`src/rtl/nsa_defs.vh`:
```
// nsa_defs: shared state encodings, nibble width and counter-width helper for nibble_serial_adder.
`ifndef NSA_DEFS_VH
`define NSA_DEFS_VH
`define NSA_IDLE 2'd0
`define NSA_RUN 2'd1
`define NSA_DONE 2'd2
`define NSA_NIB_W 4
`define NSA_CNT_W(n) (((n) > 1) ? $clog2(n) : 1)
`endif

```
`src/rtl/nibble_serial_adder_pkg.sv`:
```
// nibble_serial_adder_pkg: state type, nibble width and counter sizing for the serial adder.
package nibble_serial_adder_pkg;
`include "nsa_defs.vh"
    typedef enum logic [1:0] {IDLE = `NSA_IDLE, RUN = `NSA_RUN, DONE = `NSA_DONE} state_t;
    localparam int NIB_W = `NSA_NIB_W;
    function automatic int cnt_w(input int nib);
        return `NSA_CNT_W(nib);
    endfunction
endpackage

```
`src/rtl/nibble_adder.sv`:
```
// nibble_adder: combinational 4-bit ripple-carry slice.
module nibble_adder
    import nibble_serial_adder_pkg::*;
(
    input  logic             carryin,
    input  logic [NIB_W-1:0] X,
    input  logic [NIB_W-1:0] Y,
    output logic [NIB_W-1:0] S,
    output logic             carryout
);
    logic [NIB_W:0] w_c;
    assign w_c[0] = carryin;
    for (genvar i = 0; i < NIB_W; i++) begin : g_bit
        assign S[i] = X[i] ^ Y[i] ^ w_c[i];
        assign w_c[i+1] = (X[i] & Y[i]) | (w_c[i] & (X[i] ^ Y[i]));
    end
    assign carryout = w_c[NIB_W];
endmodule

```
`src/rtl/nibble_serial_adder.sv`:
```
// nibble_serial_adder: WIDTH-bit adder processing one nibble per clock through a shared slice.
// Optional signed-overflow output enabled by defining NSA_OVF_EN.
module nibble_serial_adder
    import nibble_serial_adder_pkg::*;
#(
    parameter int WIDTH = 16
) (
    input  logic             clk,
    input  logic             rst,
    input  logic             start,
    input  logic [WIDTH-1:0] x,
    input  logic [WIDTH-1:0] y,
    input  logic             cin,
    output logic             busy,
    output logic             done,
    output logic [WIDTH-1:0] sum,
`ifdef NSA_OVF_EN
    output logic             ovf,
`endif
    output logic             cout
);
    localparam int NIB = WIDTH / NIB_W;
    localparam int CW = cnt_w(NIB);
    localparam logic [CW-1:0] LAST = CW'(NIB - 1);

    state_t           r_state;
    logic [WIDTH-1:0] r_x, r_y, r_acc;
    logic             r_carry;
    logic [CW-1:0]    r_cnt;
    logic [NIB_W-1:0] w_s;
    logic             w_co;
    logic [WIDTH-1:0] w_acc;
`ifdef NSA_OVF_EN
    logic             r_xs, r_ys;
`endif

    nibble_adder u_add (
        .carryin (r_carry),
        .X       (r_x[NIB_W-1:0]),
        .Y       (r_y[NIB_W-1:0]),
        .S       (w_s),
        .carryout(w_co)
    );

    // New nibble enters at the top; after NIB steps nibble 0 has reached bit 0.
    assign w_acc = WIDTH'({w_s, r_acc} >> NIB_W);

    always_ff @(posedge clk) begin
        if (rst) begin
            r_state <= IDLE;
            busy    <= 1'b0;
            done    <= 1'b0;
            sum     <= '0;
            cout    <= 1'b0;
            r_carry <= 1'b0;
            r_cnt   <= '0;
            r_x     <= '0;
            r_y     <= '0;
            r_acc   <= '0;
`ifdef NSA_OVF_EN
            ovf     <= 1'b0;
            r_xs    <= 1'b0;
            r_ys    <= 1'b0;
`endif
        end else begin
            case (r_state)
                IDLE: if (start) begin
                    r_x     <= x;
                    r_y     <= y;
                    r_carry <= cin;
                    r_cnt   <= '0;
                    busy    <= 1'b1;
                    r_state <= RUN;
`ifdef NSA_OVF_EN
                    r_xs    <= x[WIDTH-1];
                    r_ys    <= y[WIDTH-1];
`endif
                end
                RUN: begin
                    r_x     <= r_x >> NIB_W;
                    r_y     <= r_y >> NIB_W;
                    r_acc   <= w_acc;
                    r_carry <= w_co;
                    r_cnt   <= r_cnt + CW'(1);
                    if (r_cnt == LAST) begin
                        sum     <= w_acc;
                        cout    <= w_co;
                        done    <= 1'b1;
                        r_state <= DONE;
`ifdef NSA_OVF_EN
                        ovf     <= (r_xs == r_ys) && (w_s[NIB_W-1] != r_xs);
`endif
                    end
                end
                DONE: begin
                    done    <= 1'b0;
                    busy    <= 1'b0;
                    r_state <= IDLE;
                end
                default: r_state <= IDLE;
            endcase
        end
    end
endmodule

```
`config.mk`:
```
export PLATFORM = ihp-sg13g2
export DESIGN_NAME = nibble_serial_adder
export DESIGN_NICKNAME = d
export VERILOG_FILES = /design/src/rtl/nibble_serial_adder_pkg.sv /design/src/rtl/nibble_adder.sv /design/src/rtl/nibble_serial_adder.sv
export VERILOG_INCLUDE_DIRS = /design/src /design/src/rtl
export SDC_FILE = /design/constraint.sdc
export NUM_CORES = 1
export LEC_CHECK = 0
export ABC_AREA = 1
export BUFFER_PORTS_ARGS = -buffer_cell sg13g2_buf_4
export CELL_PAD_IN_SITES_DETAIL_PLACEMENT = 0
export CELL_PAD_IN_SITES_GLOBAL_PLACEMENT = 2
export CORE_MARGIN = 25
export CORE_UTILIZATION = 40
export CTS_CLUSTER_SIZE = 7
export DETAILED_ROUTE_END_ITERATION = 7
export GPL_TIMING_DRIVEN = 0
export PLACE_DENSITY = 0.95
export RECOVER_POWER = 100
export REMOVE_ABC_BUFFERS = 1
export SLEW_MARGIN = 5
export SYNTH_ARGS = -nofsm -noshare
export SYNTH_HDL_FRONTEND = slang
export SYNTH_SLANG_ARGS = --single-unit
```
`constraint.sdc`:
```
create_clock -name clk -period 2.6 [get_ports clk]
set_input_delay 0.65 -clock clk [delete_from_list [all_inputs] [get_ports clk]]
set_output_delay 0.65 -clock clk [all_outputs]
set_load 0.005 [all_outputs]
```
==> flow_metrics.tcl, run 1 <==
set metrics [dict create \
    r2r-start "r_state[0]$_SDFFE_PP0P_" \
    postCtsSetupRepairBufs 0 \
    synth_comb_area_leader "compound AO/OA/AOI/OAI gates" \
    layout.cells.non_filler 491 \
    cts_resized 0 \
    areaGrowthSynthToFinish_pct 32.9 \
    clkTransAtPathRegs_ns 0.03 \
    reg2regPathDepth 12 \
    htreeDepth 4 \
    synth_xor_area_frac 0.0184 \
    status "finished with violations" \
    grt_usage 0.0529 \
    wire_per_inst_um 21.6 \
    p_comb_frac 0.075 \
    clock_power_share 0.313 \
    use_metal4 0 \
    worstReg2RegEnd "sum[11]$_SDFFE_PP0P_" \
    cts_buffers 17 \
    p_int_mw 2.05 \
    die_y_um 168 \
    nNetsFinal 517 \
    grtUsagemetal2 0.123 \
    p_leak_nw 402 \
    setup_viol 0 \
    timing.fmax_ghz 0.494 \
    cts_sinks 68 \
    min_to "sum[10]$_SDFFE_PP0P_" \
    clockRootBuffer "buf_4" \
    busiest_layer "Metal2" \
    period_needed_ns 2.02 \
    grt_pass1_wl_mm 16.6 \
    die_w_um 168 \
    use_metal3 0.0915 \
    powerDensity_nw_per_um2 336 \
    drv_slew 0 \
    wl_mm 10.6 \
    violations "max-fanout violations" \
    report.final.hold_viol_count 0 \
    taps 0 \
    synth_ff_type "dfrbpq_1" \
    gp_congestion 0.513 \
    ant_nets 0 \
    avgSynthCellArea_um2 17.1 \
    skew_ns 0.00232 \
    fin_util 0.555 \
    synth_compound_area_frac 0.226 \
    antenna_found_initial 0 \
    cts_max_path_buffers 2 \
    final_layout_size_suffix_gt1_frac 0.106 \
    p_switching_mw 0.425 \
    start_util 0.418 \
    period_share 0.778 \
    startpoint "r_state[0]$_SDFFE_PP0P_" \
    seq_area_frac_synth 0.603 \
    ys_warn_count 1 \
    r2r_slack_ns 0.58 \
    seqPwrFrac 0.612 \
    synth-simple-area-share 0.103 \
    cap_violations 0 \
    drv_fanout 1 \
    core_area_um2 13200 \
    maxSlewHeadroom 0.884 \
    holdCritPathClass "reg -> reg" \
    gr-total-overflow 0 \
    cts_hold_buf 0 \
    hold_depth 2 \
    peakVddDrop_mv 4.26 \
    tightest_slew_ns 0.290 \
    vias 2544 \
    via_per_inst 5.18 \
    insertion_delay_ns 0.33 \
    syn_inst 323 \
    drt-initial-drc-count 65 \
    start_kind "flop" \
    synth_area_um2 5530 \
    arrival_ns 2.22 \
    synth_mux_area_frac 0 \
    ys_ff_latch 68 \
    row_count 30 \
    grt_max_degree 17 \
    drcViolationCount 0 \
    place_hpwl_mm 8.16 \
    worstHoldStart "sum[10]$_SDFFE_PP0P_" \
    dr.pass1.iters 4 \
    io_pins 55 \
    cts_tree "done" \
    ys_types 18 \
    grt_pass1_vias 2708 \
    diodes 0 \
    rsz0062_at_grt "no" \
    crit_fanout 8 \
    worstPathRequired_ns 2.80 \
    p_sw_frac 0.172 \
    die_area_um2 28100 \
    post-place-cells 462 \
    io_buffers 54 \
    worstSetupEndpointType "flop" \
    crit_type "reg -> reg" \
]
[layout make-up]
cell class | instances | area, µm²
Inverter | 24 | 132
Tie cell | 68 | 494
Timing Repair Buffer | 90 | 1020
Sequential cell | 68 | 3330
Clock inverter | 12 | 65.3
Multi-Input combinational cell | 212 | 1910
Fill cell | 748 | 5880
Clock buffer | 17 | 392
[worst max-delay path, stage by stage (launching register included)]
cell and delay, ns:
dfrbpq_1 0.20, inv_1 0.08, nor2_1 0.16, buf_1 0.22, inv_1 0.11, buf_1 0.17
nor2_1 0.13, buf_1 0.19, inv_1 0.07, nor2_2 0.16, inv_2 0.09, buf_1 0.19
o21ai_1 0.12
[sequential cells by signal (all words and copies together) (netlist names)]
register	flops
r_y	16
r_x	16
r_carry	1
sum	16
busy	1
done	1
r_state	2
r_acc	12
cout	1
r_cnt	2
[metrics by stage]
step | instance area (µm²) | setup slack, ns | setup TNS [ns] | power, mW | hold WS [ns]
6_report | 7340 | 0.577 | 0 | 2.47 | 0.281
5_1_grt | 7340 | 0.320 | 0 | 2.56 | 0.303
4_1_cts | 7380 | 0.725 | 0 | 2.49 | 0.293
3_5_place_dp | 6930 | 0.530 | 0 | 1.71 | 0.283
3_3_place_gp | 6670 | -0.767 | -6.99 | 1.70 | 0.272
2_1_floorplan | 5880 | 0.0976 | 0 | 1.63 | 0.264
[metal layers]
| layer | routed length (µm) | vias to the layer above |
|---|---|---|
| Metal1 | - | 1410 |
| Metal2 | 5550 | 1118 |
| Metal3 | 4980 | 16 |
| Metal4 | 47 | 0 |
| Metal5 | 0 | - |
[cells in the final DEF (no fill, tap or decap), types with 18 or more instances in the layout]
| master | count |
|---|---|
| a21oi_1 | 71 |
| buf_1 | 39 |
| buf_4 | 34 |
| dfrbpq_1 | 68 |
| dlygate4sd2_1 | 18 |
| inv_1 | 35 |
| nand2_1 | 25 |
| nor2b_1 | 25 |
| o21ai_1 | 57 |
| tiehi | 68 |
[power by group through the flow]
stage	combinational (mW)	clock, mW	sequential (mW)
5_1_grt	0.211	0.837	1.52
4_1_cts	0.189	0.793	1.51
6_report	0.186	0.772	1.51
3_5_place_dp	0.188	0	1.53
3_3_place_gp	0.174	0	1.53
2_1_floorplan	0.114	0	1.52
[Yosys cell counts, drive strengths merged (2+ instances only)]
cell type,number,area [µm²]
inv,24,140
buf,18,131
a22oi,8,86.8
a21oi,71,644
nor2,15,123
xor2,3,43.5
o21ai,57,517
xnor2,4,58.1
nand2,25,181
dfrbpq,68,3330
nor2b,25,227
nor3,2,18.1
[worst max-delay path by stage]
stage               depth (start not counted)  slack (ns)              endpoint
floorplan                                   6         0.1  r_carry$_SDFFE_PP0P_
global placement                            7       -0.77  r_carry$_SDFFE_PP0P_
detailed placement                         11        0.53  r_carry$_SDFFE_PP0P_
CTS                                        12        0.72  sum[11]$_SDFFE_PP0P_
global route                               12        0.32   sum[0]$_SDFFE_PP0P_
finish                                     12        0.58  sum[11]$_SDFFE_PP0P_
[cell families after synthesis]
kind of cell / Yosys count
compound gates: 136
simple gates: 69
flops: 68
buf+inv: 42
xor+xnor: 7
other cells: 1
No activity file was read; power rests on OpenSTA's default activity.
==> run 2, diff against run 1 <==
--- a/config.mk
+++ b/config.mk
@@ -11,11 +11,11 @@
 export CELL_PAD_IN_SITES_DETAIL_PLACEMENT = 0
 export CELL_PAD_IN_SITES_GLOBAL_PLACEMENT = 2
 export CORE_MARGIN = 25
-export CORE_UTILIZATION = 40
+export CORE_UTILIZATION = 37
 export CTS_CLUSTER_SIZE = 7
 export DETAILED_ROUTE_END_ITERATION = 7
 export GPL_TIMING_DRIVEN = 0
-export PLACE_DENSITY = 0.95
+export PLACE_DENSITY = 0.91
 export RECOVER_POWER = 100
 export REMOVE_ABC_BUFFERS = 1
 export SLEW_MARGIN = 5
==> constraint.sdc (replaced) <==
create_clock -name clk -period 2.1 [get_ports clk]
set_input_delay 0.525 -clock clk [delete_from_list [all_inputs] [get_ports clk]]
set_output_delay 0.525 -clock clk [all_outputs]
set_load 0.005 [all_outputs]
==> flow_metrics.tcl, run 2 (synthesis results as in run 1) <==
set metrics [dict create \
    gr-total-overflow 0 \
    die_y_um 172 \
    nNetsFinal 518 \
    antenna_found_initial 0 \
    setup_ws_ns 0.241 \
    arrival_ns 2.06 \
    drv_slew 0 \
    dp_slack_ns 0.228 \
    place_hpwl_mm 8.39 \
    maxSlewHeadroom 0.891 \
    die_w_um 172 \
    final_layout_size_suffix_gt1_frac 0.116 \
    die_area_um2 29700 \
    gp_congestion 0.523 \
    final_cell_mix "a21oi_1, dfrbpq_1, tiehi" \
    tightest_slew_ns 0.273 \
    status "finished with violations" \
    top_regs "r_x x16, r_y x16, sum x16" \
    start_kind "flop" \
    cts_hold_buf 0 \
    row_count 31 \
    p_switching_mw 0.541 \
    cpPeakStageDelay_ns 0.21 \
    period_needed_ns 1.86 \
    post-place-cells 463 \
    tns_ns 0 \
    report.final.hold_viol_count 0 \
    cts_buffers 17 \
    p_total_mw 3.08 \
    worstPathRequired_ns 2.30 \
    drcViolationCount 0 \
    p_int_mw 2.53 \
    setup_viol 0 \
    cap_violations 0 \
    crit_fanout 8 \
    crit_type "reg -> reg" \
    io_buffers 54 \
    diodes 0 \
    p_leak_nw 467 \
    drv_fanout 1 \
    insertion_delay_ns 0.33 \
    grt_max_degree 17 \
    fin_util 0.518 \
    critPathBufInv 9 \
    worstHoldStart "sum[3]$_SDFFE_PP0P_" \
    layout_commonest_cell "a21oi_1" \
    rsz0062_at_grt "no" \
    timing.fmax_ghz 0.538 \
    powerDensity_nw_per_um2 418 \
    via_per_inst 5.14 \
    skew_ns 0.00438 \
    cts_max_path_buffers 2 \
    clock_power_share 0.315 \
    grtUsagemetal2 0.122 \
    violations "max-fanout violations" \
    period_share 0.885 \
    cp_cell_sequence "inv_2, nor2_2, buf_1, buf_1, inv_4, buf_1, nor2_2, buf_1, inv_1, nor2_2, inv_2, buf_1, o21ai_1" \
    io_pins 55 \
    cp_slowest_cell "buf_1" \
    cpLargestDelayFamily "buffers and inverters" \
    vias 2529 \
    seqPwrFrac 0.609 \
    clkTransAtPathRegs_ns 0.03 \
    clockRootBuffer "buf_4" \
    dr.pass1.iters 4 \
    use_metal4 0 \
    grt_pass1_wl_mm 17.3 \
    p_sw_frac 0.176 \
    start_util 0.388 \
    postCtsSetupRepairBufs 0 \
    peakVddDrop_mv 11.8 \
    holdCritPathClass "reg -> reg" \
    drt-initial-drc-count 127 \
    ant_nets 0 \
    busiest_layer "Metal2" \
    p_comb_frac 0.076 \
    htreeDepth 4 \
    r2r-start "r_state[0]$_SDFFE_PP0P_" \
    layout.cells.non_filler 492 \
    grt_usage 0.0528 \
    use_metal3 0.0921 \
    grt_pass1_vias 2734 \
    areaGrowthSynthToFinish_pct 33.3 \
    crit_top_cell "buf_1" \
    cts_resized 0 \
    wl_mm 10.9 \
    worstSetupEndpointType "flop" \
    wire_per_inst_um 22.1 \
    taps 0 \
    cts_sinks 68 \
    startpoint "r_state[0]$_SDFFE_PP0P_" \
    core_area_um2 14200 \
    cts_tree "done" \
]
## run 2: stage by stage
stage | hold WS (ns) | instance area, µm²
2_1_floorplan | 0.264 | 5880
3_5_place_dp | 0.282 | 6930
5_1_grt | 0.306 | 7370
3_3_place_gp | 0.272 | 6670
6_report | 0.282 | 7370
4_1_cts | 0.292 | 7390
## run 2: path summary, 6_finish.rpt
check                                             to  slack [ns]  depth (start not counted)
worst max-delay path            sum[14]$_SDFFE_PP0P_        0.24                         13
worst min-delay path             sum[3]$_SDFFE_PP0P_        0.28                          2
worst max register to register  sum[14]$_SDFFE_PP0P_        0.24                         13
worst min register to register   sum[3]$_SDFFE_PP0P_        0.28                          2
## run 2: layer usage
metal	vias to the layer above	wire [µm]
Metal2	1102	5490
Metal5	-	0
Metal3	12	5340
Metal4	0	34
Metal1	1415	-
## run 2: area by class of cell
type	instances	area [µm²]
tie	68	494
clock buffer	17	392
inverter	24	140
timing repair buffer	91	1030
multi-input combinational	212	1910
sequential	68	3330
fill	818	6860
clock inverter	12	65.3
## run 2: worst register-to-register path: stages, from the launching register on
cell and delay [ns]:
dfrbpq_1 0.20, inv_2 0.06, nor2_2 0.05, buf_1 0.13, buf_1 0.21, inv_4 0.05
buf_1 0.15, nor2_2 0.10, buf_1 0.17, inv_1 0.07, nor2_2 0.15, inv_2 0.09
buf_1 0.18, o21ai_1 0.13
## run 2: power by group through the flow
stage	registers, mW	clock network (mW)	logic (mW)
after global routing	1.88	1.05	0.267
after detailed placement	1.89	0	0.233
after CTS	1.87	0.995	0.235
final	1.87	0.968	0.234
after global placement	1.89	0	0.217
after floorplan	1.88	0	0.141
==> run 3, diff against run 2 <==
--- a/config.mk
+++ b/config.mk
@@ -8,14 +8,15 @@
 export LEC_CHECK = 0
 export ABC_AREA = 1
 export BUFFER_PORTS_ARGS = -buffer_cell sg13g2_buf_4
+export CAP_MARGIN = 25
 export CELL_PAD_IN_SITES_DETAIL_PLACEMENT = 0
 export CELL_PAD_IN_SITES_GLOBAL_PLACEMENT = 2
 export CORE_MARGIN = 25
-export CORE_UTILIZATION = 37
+export CORE_UTILIZATION = 33
 export CTS_CLUSTER_SIZE = 7
 export DETAILED_ROUTE_END_ITERATION = 7
 export GPL_TIMING_DRIVEN = 0
-export PLACE_DENSITY = 0.91
+export PLACE_DENSITY = 0.86
 export RECOVER_POWER = 100
 export REMOVE_ABC_BUFFERS = 1
 export SLEW_MARGIN = 5
==> constraint.sdc (replaced) <==
create_clock -name clk -period 1.6 [get_ports clk]
set_input_delay 0.4 -clock clk [delete_from_list [all_inputs] [get_ports clk]]
set_output_delay 0.4 -clock clk [all_outputs]
set_load 0.005 [all_outputs]
==> flow_metrics.tcl, run 3 (synthesis results as in run 1) <==
set metrics [dict create \
    skew_ns 0.00942 \
    report.final.hold_viol_count 0 \
    metal3_length_mm 5.18 \
    clockRootBuffer "buf_4" \
    violations "max-fanout violations" \
    drv_slew 0 \
    areaGrowthSynthToFinish_pct 34.2 \
    r2r-start "r_state[0]$_SDFFE_PP0P_" \
    period_needed_ns 1.47 \
    wl_metal2_mm 5.74 \
    wl_metal4_um 110 \
    grt_pass1_wl_mm 17.2 \
    grt_max_degree 17 \
    cap_violations 0 \
    whs_ns 0.265 \
    diodes 0 \
    ant_nets 0 \
    layout_commonest_cell "a21oi_1" \
    cts_buffers 17 \
    maxSlewHeadroom 0.900 \
    drcViolationCount 0 \
    io_buffers 54 \
    cts_tree "done" \
    start_util 0.344 \
    clkTransAtPathRegs_ns 0.03 \
    hold_depth 3 \
    worstSetupEndpointType "flop" \
    r2r_slack_ns 0.13 \
    cts_sinks 68 \
    post-place-cells 462 \
    layout.cells.non_filler 492 \
    min_to "busy$_SDFFE_PP0P_" \
    place_hpwl_mm 8.54 \
    arrival_ns 1.68 \
    holdCritPathClass "in -> reg" \
    htreeDepth 4 \
    row_count 33 \
    antenna_found_initial 0 \
    cts_hold_buf 0 \
    crit_fanout 8 \
    worstReg2RegEnd "r_cnt[1]$_SDFFE_PP0P_" \
    top_regs "r_x x16, r_y x16, sum x16" \
    io_pins 55 \
    start_kind "flop" \
    via_per_inst 5.05 \
    powerDensity_nw_per_um2 542 \
    grt_usage 0.0493 \
    die_area_um2 32200 \
    drv_fanout 1 \
    final_area_um2 7420 \
    final_layout_size_suffix_gt1_frac 0.130 \
    die_w_um 179 \
    crit_type "reg -> reg" \
    worstHoldStart "start" \
    core_area_um2 16000 \
    period_share 0.919 \
    taps 0 \
    worstPathRequired_ns 1.80 \
    drt-initial-drc-count 103 \
    timing.fmax_ghz 0.680 \
    insertion_delay_ns 0.33 \
    final_cell_mix "a21oi_1, dfrbpq_1, tiehi" \
    wl_mm 11.0 \
    rsz0062_at_grt "no" \
    dr.pass1.iters 4 \
    vias 2486 \
    gp_congestion 0.501 \
    grt_pass1_vias 2692 \
    tightest_slew_ns 0.250 \
    peakVddDrop_mv 7.61 \
    wire_per_inst_um 22.4 \
    status "finished with violations" \
    cts_max_path_buffers 2 \
    nNetsFinal 518 \
    setup_viol 0 \
    p_leak_nw 573 \
    reg2regPathDepth 12 \
    gr-total-overflow 0 \
    dpl-instance-area_um2 6930 \
    die_y_um 179 \
]
run 3: cell types whose count changed in the layout (fill, tap and decap cells not counted):
cell	before	now
buf_1	40	35
buf_4	35	37
inv_2	2	1
nor2_2	3	4
dlygate4sd2_1	17	16
buf_8	16	18
buf_2	0	2
inv_4	1	2
nor2_1	12	11
run 3: repair_timing:
action,CTS,global route
endpoints found under the setup margin,19,13
pin swaps,2,3
gates resized for setup,11,3
setup buffers,1,2
run 3: layout make-up:
class	instances	area, µm²
Clock buffer	17	392
Clock inverter	12	65.3
Fill cell	997	8630
Inverter	24	143
Multi-Input combinational cell	212	1920
Sequential cell	68	3330
Tie cell	68	494
Timing Repair Buffer	91	1070
run 3: critical path: stages, from the launching register on:
cell and delay, ns:
dfrbpq_1 0.21, inv_2 0.06, nor2_2 0.10, buf_8 0.11, buf_4 0.12, inv_4 0.03, buf_2 0.11, nor2_2 0.11
buf_8 0.11, nor2_2 0.05, buf_2 0.15, inv_1 0.13, nor3_1 0.07
run 3: worst max path at each step:
stage	slack [ns]	startpoint	depth (start not counted)	endpoint
floorplan	-0.65	start	6	r_carry$_SDFFE_PP0P_
global placement	-1.53	start	7	r_carry$_SDFFE_PP0P_
detailed placement	-0.59	r_state[0]$_SDFFE_PP0P_	15	sum[11]$_SDFFE_PP0P_
CTS	0.02	r_state[0]$_SDFFE_PP0P_	13	sum[12]$_SDFFE_PP0P_
global route	0.002	r_state[0]$_SDFFE_PP0P_	13	sum[1]$_SDFFE_PP0P_
finish	0.13	r_state[0]$_SDFFE_PP0P_	12	r_cnt[1]$_SDFFE_PP0P_
run 3: metrics by stage:
stage	setup slack, ns	util	setup TNS, ns	power, mW
after floorplan	-0.652	-	-12.18	2.66
after global placement	-1.53	0.415	-47.07	2.77
after detailed placement	-0.592	0.432	-8.16	2.79
after CTS	0.0220	0.462	0	4.06
after global routing	0.00160	0.462	0	4.18
final	0.129	0.462	0	4.02
run 3: per-layer routing:
layer   track usage  share of wire
Metal2        0.118           0.52
Metal5            0              0
Metal3       0.0828           0.47
Metal4            0          0.010
run 3: power breakdown:
group	switching, mW	internal [mW]	total, mW
combinational	0.179	0.133	0.313
sequential	0.0380	2.42	2.46
clock	0.476	0.775	1.25
total	0.693	3.33	4.02
